<file path="src/rtl/ahb_uart_debug_master_if.sv">
// ahb_bus_if: single-layer AHB-Lite bus bundle.
//   master modport: drives haddr, hwrite, hsize, htrans, hwdata;
//                   samples hready, hresp, hrdata.
//   slave modport : the mirror image, for bus-side models and slaves.
interface ahb_bus_if;
    logic [31:0] haddr;
    logic        hwrite;
    logic [2:0]  hsize;
    logic [1:0]  htrans;
    logic [31:0] hwdata;
    logic        hready;
    logic        hresp;
    logic [31:0] hrdata;

    modport master (
        output haddr, hwrite, hsize, htrans, hwdata,
        input  hready, hresp, hrdata
    );

    modport slave (
        input  haddr, hwrite, hsize, htrans, hwdata,
        output hready, hresp, hrdata
    );
endinterface

</file>
<file path="src/rtl/ahb_uart_debug_master.sv">
// ahb_uart_debug_master: UART-to-AHB-Lite debug bridge.
// The host sends framed commands on rxd. The bridge issues one single-word
// AHB-Lite transfer per command and answers on txd.
//   Write: 57 A0..A3 D0..D3      -> 06 | 15
//   Read : 52 A0..A3             -> 06 D0..D3 | 15
// Ports:
//   clk   system clock
//   nrst  synchronous active-low reset
//   rxd   UART serial in from host
//   txd   UART serial out to host
//   abif  AHB-Lite master port (ahb_bus_if.master)
//   busy  high whenever the command FSM is not in IDLE
// The file also holds uart_rx and uart_tx, the byte-level UART engines.

// uart_rx: 8N1 receiver. It samples each bit at mid-period and pulses
// rx_done for one cycle with rx_data valid.
//   clk, nrst   clock / synchronous active-low reset
//   bit_period  clk cycles per bit
//   rxd         serial input (asynchronous, synchronised here)
//   rx_data     received byte
//   rx_done     one-cycle strobe per good frame
module uart_rx (
    input  logic        clk,
    input  logic        nrst,
    input  logic [15:0] bit_period,
    input  logic        rxd,
    output logic [7:0]  rx_data,
    output logic        rx_done
);
    logic [1:0]  sync;
    logic        active;
    logic [15:0] baud_cnt;
    logic [3:0]  bit_idx;
    logic [7:0]  shreg;
    logic        rxd_s;
    logic [15:0] half;

    assign rxd_s = sync[1];
    assign half  = bit_period >> 1;

    always_ff @(posedge clk) begin
        if (!nrst) begin
            sync     <= 2'b11;
            active   <= 1'b0;
            baud_cnt <= '0;
            bit_idx  <= '0;
            shreg    <= '0;
            rx_data  <= '0;
            rx_done  <= 1'b0;
        end else begin
            sync    <= {sync[0], rxd};
            rx_done <= 1'b0;
            if (!active) begin
                if (!rxd_s) begin
                    active   <= 1'b1;
                    baud_cnt <= '0;
                    bit_idx  <= '0;
                end
            end else begin
                baud_cnt <= (baud_cnt == bit_period - 16'd1) ? '0 : baud_cnt + 16'd1;
                if (baud_cnt == half) begin
                    bit_idx <= bit_idx + 4'd1;
                    if (bit_idx == 4'd0) begin
                        // Start bit gone high again by mid-bit: a glitch.
                        if (rxd_s) active <= 1'b0;
                    end else if (bit_idx == 4'd9) begin
                        // Return to idle at mid stop bit so the next start
                        // edge is seen; frames with a bad stop bit are dropped.
                        active <= 1'b0;
                        if (rxd_s) begin
                            rx_data <= shreg;
                            rx_done <= 1'b1;
                        end
                    end else begin
                        shreg <= {rxd_s, shreg[7:1]};
                    end
                end
            end
        end
    end
endmodule

// uart_tx: 8N1 transmitter.
//   clk, nrst   clock / synchronous active-low reset
//   bit_period  clk cycles per bit
//   tx_start    request; accepted only while tx_busy is low
//   tx_data     byte to send, sampled on acceptance
//   tx_busy     high from the cycle after acceptance until the stop bit ends
//   tx_done     one-cycle strobe at the end of the stop bit
//   txd         serial output, idles high
module uart_tx (
    input  logic        clk,
    input  logic        nrst,
    input  logic [15:0] bit_period,
    input  logic        tx_start,
    input  logic [7:0]  tx_data,
    output logic        tx_busy,
    output logic        tx_done,
    output logic        txd
);
    logic [9:0]  shreg;
    logic [15:0] baud_cnt;
    logic [3:0]  bit_idx;

    assign txd = shreg[0];

    always_ff @(posedge clk) begin
        if (!nrst) begin
            shreg    <= '1;
            tx_busy  <= 1'b0;
            tx_done  <= 1'b0;
            baud_cnt <= '0;
            bit_idx  <= '0;
        end else begin
            tx_done <= 1'b0;
            if (!tx_busy) begin
                if (tx_start) begin
                    shreg    <= {1'b1, tx_data, 1'b0};
                    tx_busy  <= 1'b1;
                    baud_cnt <= '0;
                    bit_idx  <= '0;
                end
            end else if (baud_cnt == bit_period - 16'd1) begin
                baud_cnt <= '0;
                if (bit_idx == 4'd9) begin
                    tx_busy <= 1'b0;
                    tx_done <= 1'b1;
                    shreg   <= '1;
                end else begin
                    shreg   <= {1'b1, shreg[9:1]};
                    bit_idx <= bit_idx + 4'd1;
                end
            end else begin
                baud_cnt <= baud_cnt + 16'd1;
            end
        end
    end
endmodule

module ahb_uart_debug_master #(
    parameter logic [15:0] BIT_PERIOD     = 16'd868,
    parameter logic [31:0] TIMEOUT_CYCLES = 32'd1_000_000
) (
    input  logic          clk,
    input  logic          nrst,
    input  logic          rxd,
    output logic          txd,
    ahb_bus_if.master     abif,
    output logic          busy
);
    localparam logic [7:0] OP_WRITE = 8'h57;
    localparam logic [7:0] OP_READ  = 8'h52;
    localparam logic [7:0] RSP_ACK  = 8'h06;
    localparam logic [7:0] RSP_NAK  = 8'h15;
    localparam logic [1:0] HTRANS_IDLE   = 2'b00;
    localparam logic [1:0] HTRANS_NONSEQ = 2'b10;
    localparam logic [2:0] HSIZE_WORD    = 3'b010;

    typedef enum logic [2:0] {
        IDLE,
        RX_ADDR,
        RX_DATA,
        BUS_ADDR,
        BUS_DATA,
        TX_RESP
    } state_t;

    state_t state, state_next;

    logic [7:0]  rx_data;
    logic        rx_done;
    logic        tx_start;
    logic [7:0]  tx_data;
    logic        tx_busy;
    logic        tx_done;

    logic        op_write;
    logic [1:0]  byte_cnt;
    logic [31:0] idle_cnt;
    logic [31:0] addr;
    logic [31:0] wdata;
    logic [31:0] rdata;
    logic        bus_err;
    logic        resp_nak;
    logic [2:0]  tx_idx;
    logic        tx_sent;

    logic [31:0] addr_shift;
    logic [31:0] wdata_shift;
    logic        last_byte;
    logic        timed_out;
    logic        valid_op;
    logic [2:0]  tx_last_idx;
    logic        tx_last;

    uart_rx u_rx (
        .clk        (clk),
        .nrst       (nrst),
        .bit_period (BIT_PERIOD),
        .rxd        (rxd),
        .rx_data    (rx_data),
        .rx_done    (rx_done)
    );

    uart_tx u_tx (
        .clk        (clk),
        .nrst       (nrst),
        .bit_period (BIT_PERIOD),
        .tx_start   (tx_start),
        .tx_data    (tx_data),
        .tx_busy    (tx_busy),
        .tx_done    (tx_done),
        .txd        (txd)
    );

    // Fields arrive little-endian: each new byte enters at the top.
    assign addr_shift  = {rx_data, addr[31:8]};
    assign wdata_shift = {rx_data, wdata[31:8]};
    assign last_byte   = (byte_cnt == 2'd3);
    assign timed_out   = (idle_cnt >= TIMEOUT_CYCLES);
    assign valid_op    = (rx_data == OP_WRITE) || (rx_data == OP_READ);
    assign tx_last_idx = (!op_write && !resp_nak) ? 3'd4 : 3'd0;
    assign tx_last     = (tx_idx == tx_last_idx);

    always_ff @(posedge clk) begin
        if (!nrst) state <= IDLE;
        else       state <= state_next;
    end

    always_comb begin
        state_next   = state;
        abif.htrans  = HTRANS_IDLE;
        abif.haddr   = '0;
        abif.hwrite  = 1'b0;
        abif.hsize   = '0;
        abif.hwdata  = '0;
        tx_start     = 1'b0;
        busy         = (state != IDLE);
        unique case (state)
            IDLE: begin
                if (rx_done && valid_op) state_next = RX_ADDR;
            end
            RX_ADDR: begin
                if (rx_done) begin
                    if (last_byte) begin
                        if (addr_shift[1:0] != 2'b00) state_next = TX_RESP;
                        else if (op_write)            state_next = RX_DATA;
                        else                          state_next = BUS_ADDR;
                    end
                end else if (timed_out) begin
                    state_next = IDLE;
                end
            end
            RX_DATA: begin
                if (rx_done) begin
                    if (last_byte) state_next = BUS_ADDR;
                end else if (timed_out) begin
                    state_next = IDLE;
                end
            end
            BUS_ADDR: begin
                abif.htrans = HTRANS_NONSEQ;
                abif.haddr  = addr;
                abif.hwrite = op_write;
                abif.hsize  = HSIZE_WORD;
                if (abif.hready) state_next = BUS_DATA;
            end
            BUS_DATA: begin
                if (op_write) abif.hwdata = wdata;
                if (abif.hready) state_next = TX_RESP;
            end
            TX_RESP: begin
                tx_start = !tx_sent;
                if (tx_sent && tx_done && tx_last) state_next = IDLE;
            end
            default: state_next = IDLE;
        endcase
    end

    always_comb begin
        tx_data = '0;
        case (tx_idx)
            3'd0:    tx_data = resp_nak ? RSP_NAK : RSP_ACK;
            3'd1:    tx_data = rdata[7:0];
            3'd2:    tx_data = rdata[15:8];
            3'd3:    tx_data = rdata[23:16];
            3'd4:    tx_data = rdata[31:24];
            default: tx_data = '0;
        endcase
    end

    always_ff @(posedge clk) begin
        if (!nrst) begin
            op_write <= 1'b0;
            byte_cnt <= '0;
            idle_cnt <= '0;
            addr     <= '0;
            wdata    <= '0;
            rdata    <= '0;
            bus_err  <= 1'b0;
            resp_nak <= 1'b0;
            tx_idx   <= '0;
            tx_sent  <= 1'b0;
        end else begin
            if (state != TX_RESP) begin
                tx_idx  <= '0;
                tx_sent <= 1'b0;
            end
            case (state)
                IDLE: begin
                    if (rx_done && valid_op) begin
                        op_write <= (rx_data == OP_WRITE);
                        byte_cnt <= '0;
                        idle_cnt <= '0;
                        bus_err  <= 1'b0;
                        resp_nak <= 1'b0;
                    end
                end
                RX_ADDR, RX_DATA: begin
                    if (rx_done) begin
                        // byte_cnt wraps 3->0, so RX_DATA starts counting afresh.
                        byte_cnt <= byte_cnt + 2'd1;
                        idle_cnt <= '0;
                        if (state == RX_ADDR) begin
                            addr <= addr_shift;
                            if (last_byte && (addr_shift[1:0] != 2'b00)) resp_nak <= 1'b1;
                        end else begin
                            wdata <= wdata_shift;
                        end
                    end else begin
                        idle_cnt <= idle_cnt + 32'd1;
                    end
                end
                BUS_DATA: begin
                    if (abif.hresp) bus_err <= 1'b1;
                    if (abif.hready) begin
                        if (!op_write) rdata <= abif.hrdata;
                        resp_nak <= bus_err | abif.hresp;
                    end
                end
                TX_RESP: begin
                    // tx_start is held until uart_tx reports busy, then the
                    // byte is counted as sent once tx_done arrives.
                    if (!tx_sent) begin
                        if (tx_busy) tx_sent <= 1'b1;
                    end else if (tx_done) begin
                        tx_sent <= 1'b0;
                        tx_idx  <= tx_idx + 3'd1;
                    end
                end
                default: ;
            endcase
        end
    end
endmodule

</file>
<file path="src/flat_wrapper.sv">
// flat-port wrapper written by rule: the top's interface ports become plain ports
module ahb_uart_debug_master_flat 
#(
    parameter logic [15:0] BIT_PERIOD     = 16'd868,
    parameter logic [31:0] TIMEOUT_CYCLES = 32'd1_000_000
)
  (clk, nrst, rxd, txd, busy, abif_haddr, abif_hwrite, abif_hsize, abif_htrans, abif_hwdata, abif_hready, abif_hresp, abif_hrdata);
  ahb_bus_if abif_i ();
  input  logic clk;
  input  logic nrst;
  input  logic rxd;
  output logic txd;
  output logic busy;
  output wire logic [$bits(abif_i.haddr)-1:0] abif_haddr;
  output wire logic [$bits(abif_i.hwrite)-1:0] abif_hwrite;
  output wire logic [$bits(abif_i.hsize)-1:0] abif_hsize;
  output wire logic [$bits(abif_i.htrans)-1:0] abif_htrans;
  output wire logic [$bits(abif_i.hwdata)-1:0] abif_hwdata;
  input wire logic [$bits(abif_i.hready)-1:0] abif_hready;
  input wire logic [$bits(abif_i.hresp)-1:0] abif_hresp;
  input wire logic [$bits(abif_i.hrdata)-1:0] abif_hrdata;
  assign abif_haddr = abif_i.haddr;
  assign abif_hwrite = abif_i.hwrite;
  assign abif_hsize = abif_i.hsize;
  assign abif_htrans = abif_i.htrans;
  assign abif_hwdata = abif_i.hwdata;
  assign abif_i.hready = abif_hready;
  assign abif_i.hresp = abif_hresp;
  assign abif_i.hrdata = abif_hrdata;
  ahb_uart_debug_master #(.BIT_PERIOD(BIT_PERIOD), .TIMEOUT_CYCLES(TIMEOUT_CYCLES)) u_core (.clk(clk), .nrst(nrst), .rxd(rxd), .txd(txd), .abif(abif_i), .busy(busy));
endmodule
</file>
<file path="config.mk">
export PLATFORM = ihp-sg13g2
export DESIGN_NAME = ahb_uart_debug_master_flat
export DESIGN_NICKNAME = d
export VERILOG_FILES = /design/src/rtl/ahb_uart_debug_master_if.sv /design/src/rtl/ahb_uart_debug_master.sv /design/src/flat_wrapper.sv
export SDC_FILE = /design/constraint.sdc
export NUM_CORES = 1
export LEC_CHECK = 0
export ABC_AREA = 1
export ABC_CLOCK_PERIOD_IN_PS = 3500
export BUFFER_PORTS_ARGS = -buffer_cell sg13g2_buf_2
export CORE_MARGIN = 20
export CORE_UTILIZATION = 50
export CTS_CLUSTER_DIAMETER = 100
export CTS_CLUSTER_SIZE = 4
export DETAILED_ROUTE_END_ITERATION = 10
export HOLD_SLACK_MARGIN = 0.02
export PLACE_DENSITY_LB_ADDON = 0.08
export SLEW_MARGIN = 10
export SYNTH_ARGS = -nofsm -noshare
export SYNTH_HDL_FRONTEND = slang
export SYNTH_SLANG_ARGS = --single-unit
</file>
<file path="constraint.sdc">
create_clock -name clk -period 3.5 [get_ports clk]
set_input_delay 1.05 -clock clk [delete_from_list [all_inputs] [get_ports clk]]
set_output_delay 1.05 -clock clk [all_outputs]
set_load 0.005 [all_outputs]
</file>
==> results of run 1 <==
## routing by layer
layer	routed length (um)	track usage, %	part of all wire [%]	vias up
Metal3	15100	13.2	45	131
Metal1	-	-	-	4871
Metal5	0	0	0	-
Metal2	17800	20.0	53	3882
Metal4	608	0	1.8	0
## cells by family (layout without fill, tap and decap cells)
family | Yosys count | in the layout | share of synthesized area, %
xor gates and xnor gates | 5 | 5 | 0.387
AOI/OAI and AO/OA | 352 | 352 | 17.6
buffers and inverters | 286 | 468 | 9.09
other | 2 | 214 | 0.0774
DFF | 211 | 211 | 55.1
and+or+nand+nor | 402 | 402 | 17.7
## cell usage after synthesis
cell / n
a21o_1: 3
xor2_1: 1
nand4_1: 11
inv_1: 219
a221oi_1: 12
and2_1: 4
nor2_2: 3
a21oi_1: 164
nor2b_2: 1
a22oi_1: 21
inv_2: 3
inv_4: 1
nor3_1: 48
nor4_1: 19
nor2b_1: 24
nand2_2: 2
buf_1: 61
nand2_1: 85
dfrbpq_1: 211
buf_8: 1
tielo: 1
nand3b_1: 2
nand3_1: 27
xnor2_1: 4
nand2b_1: 11
tiehi: 1
nor2_1: 156
nor3_2: 3
and3_1: 6
buf_4: 1
o21ai_1: 152
## worst max path at each step
stage                              startpoint                               end  slack, ns  cells after the start
4_1_cts          u_core.state[0]$_SDFFE_PN0P_                   abif_hwdata[20]       0.64                      9
5_1_grt          u_core.state[0]$_SDFFE_PN0P_                    abif_haddr[20]       0.50                      8
2_1_floorplan  u_core.u_rx.rx_done$_SDFF_PP0_  u_core.idle_cnt[31]$_SDFFE_PN0P_       1.53                     15
3_3_place_gp     u_core.state[0]$_SDFFE_PN0P_                    abif_haddr[20]       1.02                      8
3_5_place_dp     u_core.state[0]$_SDFFE_PN0P_                   abif_hwdata[20]       0.98                      9
6_report         u_core.state[0]$_SDFFE_PN0P_                   abif_hwdata[20]       0.70                      9
## cell type report
cell class,instances,area (um2)
inverter,223,1220
clock inverter,1,5.44
timing repair buffer,179,1490
tie,214,1550
multi-input combinational,759,6710
sequential,211,10300
fill,1836,12500
clock buffer,65,2750
## sequential cells by signal (all words and copies together), names as in the netlist, 3 cells and up
register and cells:
u_core.addr 32, u_core.idle_cnt 32, u_core.rdata 32, u_core.state 3, u_core.tx_idx 3, u_core.u_rx.baud_cnt 16
u_core.u_rx.bit_idx 4, u_core.u_rx.rx_data 8, u_core.u_rx.shreg 8, u_core.u_tx.baud_cnt 16, u_core.u_tx.bit_idx 4, u_core.u_tx.shreg 9
u_core.wdata 32
## power breakdown
group	switching, mW	internal, mW
Combinational	0.325	0.132
Clock	0.918	2.49
Sequential	0.0415	3.42
Total	1.28	6.04
==> out/metrics.yaml, run 1 <==
placed_design:
  numPlacedInstances: 1586
  hpwl_um: 25900
  gp_congestion: 0.518
  postPlaceCellArea_um2: 21300
  portBuffers: 105
  pre_cts_ws_ns: 0.979
synthesis:
  syn_inst: 1258
  syn_area_um2: 18800
  synth_seq_area_share_pct: 55.1
  synth_area_leaders: "dfrbpq_1 55%, a21oi_1 7.9%, o21ai_1 7.3%"
  syn_avg_cell_area_um2: 14.9
  synth_top_area_share_pct: 55.1
  ys_ff_latch: 211
  synth_area_leader_cell: "dfrbpq_1"
  synth_cell_type_count: 31
  yosys_warnings: 1
floorplanning:
  die_area_um2: 54600
  core_um2: 36600
  start_util_pct: 51.3
  fp-row-count: 50
  io_pins: 109
  nWellTaps: 0
  die_h_um: 234
  fp.dieW_um: 234
worst_setup_path:
  crit_path_frequent_cell: "buf_1"
  ff2ff_path_depth: 15
  critPathCaptureType: "primary output"
  crit_path_top_delay_cell: "nand2_1"
  cp.required_ns: 2.45
  crit_type: "reg -> out"
  crit_fanout: 8
  start_kind: "flop"
  r2r-start: "u_core.state[0]$_SDFFE_PN0P_"
  worst-path-buf-inv: 5
  slowest_delay_ns: 0.23
  critical-path-top-delay-family: "simple AND/OR/NAND/NOR gates"
  r2r_slack_ns: 1.07
  path_cells: "inv_2 -> nand2_1 -> nor2_1 -> nand2_1 -> buf_1 -> buf_1 -> buf_1 -> nor2_1 -> buf_2"
  timing.rr.end: "u_core.idle_cnt[31]$_SDFFE_PN0P_"
  cp.arrival_ns: 1.75
cts:
  post_cts_resized: 0
  hold_buffers: 0
  cts.path.max_buffers: 3
  cts_setup_buffers: 0
  clock_latency_ns: 0.32
  cts_tree: "built"
  htree_levels: 3
  cts_root_buf: "buf_8"
  cts.clk_slew.worst_paths_ns: 0.02
  cts.sinks: 211
  cts-buffers-inserted: 62
final_layout:
  area_growth_pct: 28.3
  fin_nets: 1687
  diodes: 0
  instances_no_fill: 1652
  drive_above_1_share_pct: 11.1
  final_common_cell: "inv_1"
  final_cell_mix: "220 x inv_1, 211 x dfrbpq_1, 211 x tiehi"
  design_area_um2: 24100
  postLayoutCoreUtil_pct: 65.8
routing:
  final_antenna_net_count: 0
  drc: 0
  wire_per_inst_um: 20.3
  drt_iter0_markers: 409
  wirelength_um: 33500
  vias: 8884
  dr.pass1.iters: 4
  viasPerCell: 5.38
sta:
  hold_violations: 0
  rsz0062_at_grt: "false"
  fin_crit_ns: 2.80
  tns_ns: 0
  setup_violations: 0
  finClkSkew_ns: 0.00613
  worst_pin_slew_ns: 0.419
  fmax_ghz: 0.357
  drv_fanout: 0
  timing.final.max_slew_violations: 0
  maxSlewHeadroom_pct: 83.3
  hold_slack_ns: 0.264
  period_share_pct: 80.1
  worst_slack_ns: 0.696
power:
  power_density_nw_per_um2: 304
  p_leak_nw: 923
  p_total_mw: 7.33
  irDropWorstVdd_uv: 4910
grt:
  grt_pass1_wl_um: 54300
  overflow: 0
  grt_start_max_net_pins: 9
  antenna_found_initial: 0
  grt_pass1_vias: 9075
  grtUsageTotal_pct: 8.12
hold_path:
  hold_end: "u_core.u_rx.sync[1]$_SDFF_PN1_"
  min_path_type: "reg -> reg"
  hold_depth: 1
  hp-start: "u_core.u_rx.sync[0]$_SDFF_PN1_"
run:
  cap_viol_max_count: 0
status:
  run_status: "complete, no violations"
Note: power is estimated with default switching activity, not from simulation.
==> inputs of run 2 (changes only) <==
Settings changed: ABC_AREA 1 to 0, ABC_CLOCK_PERIOD_IN_PS 3500 to 2700.
Clock period 3.5 ns to 2.7 ns, I/O delays scaled along.
==> out/metrics.yaml, run 2 <==
final_layout:
  design_area_um2: 25300
  fill_cells: 2020
  fin_nets: 1682
  final_cell_mix: "211 x dfrbpq_1, 211 x tiehi, 152 x a21oi_1"
  postLayoutCoreUtil_pct: 64.3
  area_growth_pct: 25.7
  drive_above_1_share_pct: 11.2
  diodes: 0
routing:
  drt_iter0_markers: 417
  viasPerCell: 5.47
  drc: 0
  dr.pass1.iters: 5
  final_antenna_net_count: 0
  wire_per_inst_um: 21.6
  vias: 9008
  wirelength_um: 35600
cts:
  cts.clk_slew.worst_paths_ns: 0.02
  hold_buffers: 0
  clock_latency_ns: 0.32
  cts-buffers-inserted: 62
  cts_tree: "built"
  cts.sinks: 211
  post_cts_resized: 0
  htree_levels: 3
  cts_root_buf: "buf_8"
  cts.path.max_buffers: 3
  cts_setup_buffers: 0
sta:
  fmax_ghz: 0.407
  period_share_pct: 90.9
  timing.final.max_slew_violations: 0
  drv_fanout: 0
  fin_crit_ns: 2.46
  hold_violations: 0
  finClkSkew_ns: 0.0106
  tns_ns: 0
  rsz0062_at_grt: "false"
  hold_slack_ns: 0.262
  setup_violations: 0
  worst_pin_slew_ns: 0.643
  maxSlewHeadroom_pct: 74.4
placed_design:
  hpwl_um: 26800
  gp_congestion: 0.510
  postPlaceCellArea_um2: 22600
  portBuffers: 105
synthesis:
  synth_area_leader_cell: "dfrbpq_1"
  synth_area_leaders: "dfrbpq_1 51%, a21oi_1 6.8%, nand2b_1 5.1%"
  ys_top_cells_by_count: "211 x dfrbpq_1, 152 x a21oi_1, 139 x nand2_1, 113 x nand2b_1, 97 x and2_1"
  ys.flop_type: "dfrbpq_1"
  yosys_warnings: 1
  syn_area_um2: 20100
  synth_top_area_share_pct: 51.3
  syn_inst: 1267
  syn_avg_cell_area_um2: 15.9
  synth_cell_type_count: 36
  synthMostInstantiatedCell: "dfrbpq_1"
  ys_ff_latch: 211
  synth_seq_area_share_pct: 51.3
hold_path:
  min_path_type: "reg -> reg"
floorplanning:
  die_h_um: 241
  die_area_um2: 57900
  io_pins: 109
  start_util_pct: 51.2
  fp.dieW_um: 241
  core_um2: 39300
  fp-row-count: 52
  nWellTaps: 0
worst_setup_path:
  start_kind: "flop"
  crit_fanout: 8
  cp.arrival_ns: 1.65
  r2r_slack_ns: 0.80
  cp.required_ns: 1.89
  crit_type: "reg -> out"
  critPathCaptureType: "primary output"
status:
  run_status: "complete, no violations"
grt:
  grt_pass1_wl_um: 58400
  grt_pass1_vias: 9354
  grt_start_max_net_pins: 9
  overflow: 0
  antenna_found_initial: 0
  grtUsageTotal_pct: 8.17
power:
  power_density_nw_per_um2: 359
  irDropWorstVdd_uv: 7030
  p_leak_nw: 1020
run:
  cap_viol_max_count: 0
-- run 2: where the power goes --
part	total [mW]	internal, mW	switching [mW]
Combinational	0.385	0.123	0.262
Sequential	4.29	4.27	0.0210
Clock	4.42	3.23	1.19
-- run 2: kinds of logic (layout without fill, tap and decap cells) --
kind of cell / after synthesis / count (layout) / synth area share, %
buf+inv: 142 / 310 / 5.17
flops: 211 / 211 / 51.3
xor+xnor: 40 / 40 / 2.88
other cells: 2 / 214 / 0.0721
compound gates: 238 / 238 / 11.2
mux: 30 / 30 / 2.80
simple gates: 604 / 604 / 26.5
-- run 2: worst max-delay path: stages, from the launching register on --
cell and delay [ns]:
dfrbpq_1 0.18, buf_1 0.13, nand2b_1 0.18, nor2_1 0.14
and2_1 0.19, buf_1 0.14, buf_1 0.15, and2_1 0.12
buf_2 0.08
-- run 2: area by class of cell --
class	count	area [um2]	share of cell area, %
tie cells	214	1550	6.14
clock buffers	65	2750	10.9
multi-input cells	912	8750	34.6
inverters	34	185	0.731
flip-flops and latches	211	10300	40.8
clock inverters	1	5.44	0.0215
repair buffers	210	1730	6.85
-- run 2: routing by layer --
layer	global-route usage, %	up-vias	routed length, um
Metal5	0	-	0
Metal4	0	0	544
Metal2	20.8	3925	19400
Metal3	12.8	110	15600
Metal1	-	4973	-
-- run 2: path summary, 6_finish.rpt --
path,from,endpoint,cells after the start
min reg2reg,u_core.u_rx.sync[0]$_SDFF_PN1_,u_core.u_rx.sync[1]$_SDFF_PN1_,1
min,u_core.u_rx.sync[0]$_SDFF_PN1_,u_core.u_rx.sync[1]$_SDFF_PN1_,1
max reg2reg,u_core.idle_cnt[6]$_SDFFE_PN0P_,u_core.idle_cnt[26]$_SDFFE_PN0P_,6
max,u_core.state[1]$_SDFFE_PN0P_,abif_hwdata[9],8
-- run 2: per-stage QoR --
step | cells | setup WS [ns] | total power, mW
global placement | 1581 | 0.621 | 4.69
CTS | 1647 | 0.218 | 9.14
detailed placement | 1581 | 0.575 | 4.70
global route | 1647 | 0.0758 | 9.34
finish | 1647 | 0.245 | 9.09
floorplan | 1479 | 0.941 | 4.59
==> inputs of run 3 (changes only) <==
==> constraint.sdc (replaced) <==
create_clock -name clk -period 2.7 [get_ports clk]
set_input_delay 0.81 -clock clk [delete_from_list [all_inputs] [get_ports clk]]
set_output_delay 0.81 -clock clk [all_outputs]
set_load 0.01 [all_outputs]
==> out/metrics.yaml, run 3 (synthesis results as in run 2) <==
status:
  run_status: "complete, no violations"
sta:
  hold_slack_ns: 0.262
  setup_violations: 0
  finClkSkew_ns: 0.00619
  drv_fanout: 0
  fin_crit_ns: 2.32
  maxSlewHeadroom_pct: 74.3
  period_share_pct: 86.0
  tns_ns: 0
  rsz0062_at_grt: "false"
  worst_pin_slew_ns: 0.644
  fmax_ghz: 0.431
  timing.final.max_slew_violations: 0
  hold_violations: 0
cts:
  cts-buffers-inserted: 62
  cts_root_buf: "buf_8"
  cts.clk_slew.worst_paths_ns: 0.02
  post_cts_resized: 0
  cts.sinks: 211
  hold_buffers: 0
  clock_latency_ns: 0.32
  cts.path.max_buffers: 3
  htree_levels: 3
  cts_setup_buffers: 0
  cts_tree: "built"
routing:
  viasPerCell: 5.55
  final_antenna_net_count: 0
  drt_iter0_markers: 483
  wl_metal2_um: 19500
  routed-wl-metal3_um: 15500
  dr.pass1.iters: 4
  wirelength_um: 35600
  drc: 0
  wl_metal4_um: 633
  wire_per_inst_um: 21.6
  vias: 9164
run:
  cap_viol_max_count: 0
floorplanning:
  io_pins: 109
  start_util_pct: 51.2
  die_h_um: 241
  fp.dieW_um: 241
  core_um2: 39300
  nWellTaps: 0
  die_area_um2: 57900
  fp-row-count: 52
placed_design:
  gp_congestion: 0.510
  hpwl_um: 26700
  portBuffers: 105
  numPlacedInstances: 1586
grt:
  grtUsageTotal_pct: 8.14
  grt_pass1_vias: 9394
  grt_start_max_net_pins: 9
  antenna_found_initial: 0
  overflow: 0
  grt_pass1_wl_um: 58100
worst_setup_path:
  cp.arrival_ns: 1.51
  r2r_slack_ns: 0.85
  slowest_delay_ns: 0.20
  r2r-start: "u_core.u_rx.baud_cnt[11]$_SDFFE_PN0P_"
  cp.required_ns: 1.89
  start_kind: "flop"
  worstSetupStartpoint: "u_core.state[2]$_SDFFE_PN0P_"
  ff2ff_path_depth: 6
  timing.rr.end: "u_core.u_rx.rx_data[7]$_SDFFE_PN0P_"
  crit_fanout: 8
  crit_path_top_delay_cell: "dfrbpq_1"
  crit_type: "reg -> out"
  path_cells: "nand2b_1 -> nor2_1 -> and2_1 -> buf_1 -> buf_1 -> and2_1 -> buf_2"
  critPathCaptureType: "primary output"
hold_path:
  min_path_type: "reg -> reg"
  hp-start: "u_core.u_rx.sync[0]$_SDFF_PN1_"
  hold_depth: 1
  hold_end: "u_core.u_rx.sync[1]$_SDFF_PN1_"
power:
  p_leak_nw: 1010
  p_total_mw: 9.11
  irDropWorstVdd_uv: 27700
  power_density_nw_per_um2: 359
final_layout:
  diodes: 0
  drive_above_1_share_pct: 10.8
  instances_no_fill: 1652
  fill_cells: 2038
  area_growth_pct: 25.8
  final_cell_mix: "211 x dfrbpq_1, 211 x tiehi, 152 x a21oi_1"
  fin_nets: 1687
  postLayoutCoreUtil_pct: 64.4
[run 3: changes by cell type in the layout (fill, tap and decap cells not counted)]
| cell | before | now |
|---|---|---|
| buf_1 | 98 | 109 |
| buf_4 | 1 | 0 |
| buf_2 | 111 | 106 |
[run 3: routing by layer]
metal | share of wire (%) | global-route usage (%) | up-vias
Metal5 | 0 | 0 | -
Metal4 | 1.8 | 0.0675 | 0
Metal3 | 44 | 12.8 | 122
Metal2 | 55 | 20.5 | 4051
Metal1 | - | - | 4991
[run 3: where the power goes]
part	switching [mW]	total [mW]	internal [mW]
Clock	1.20	4.43	3.23
Sequential	0.0245	4.29	4.27
Combinational	0.257	0.384	0.127
Total	1.48	9.11	7.62
[run 3: worst max path at each step]
stage,to,cells past startpoint
after floorplan,abif_hwdata[10],7
after global placement,abif_hwdata[0],7
after detailed placement,abif_hwdata[16],7
after CTS,abif_hwdata[16],7
after global routing,abif_hwdata[16],7
final,abif_hwdata[16],7
[run 3: critical path, delay by kind of cell, from the launching register on]
family | cells | cell delay, ns
simple gates | 4 | 0.60
buf+inv | 3 | 0.38
flops | 1 | 0.20
[run 3: final cells by class]
class / instances / area, um2 / area share (%)
Sequential cell: 211 / 10300 / 40.8
Tie cell: 214 / 1550 / 6.13
Multi-Input combinational cell: 912 / 8750 / 34.5
Clock inverter: 1 / 5.44 / 0.0215
Timing Repair Buffer: 215 / 1750 / 6.92
Clock buffer: 65 / 2750 / 10.9
Inverter: 34 / 185 / 0.731
[run 3: per-stage QoR]
stage | instance area [um2] | setup slack, ns
5_1_grt | 25300 | 0.211
2_1_floorplan | 21700 | 0.926
3_3_place_gp | 22600 | 0.751
4_1_cts | 25300 | 0.337
6_report | 25300 | 0.379
3_5_place_dp | 22600 | 0.700
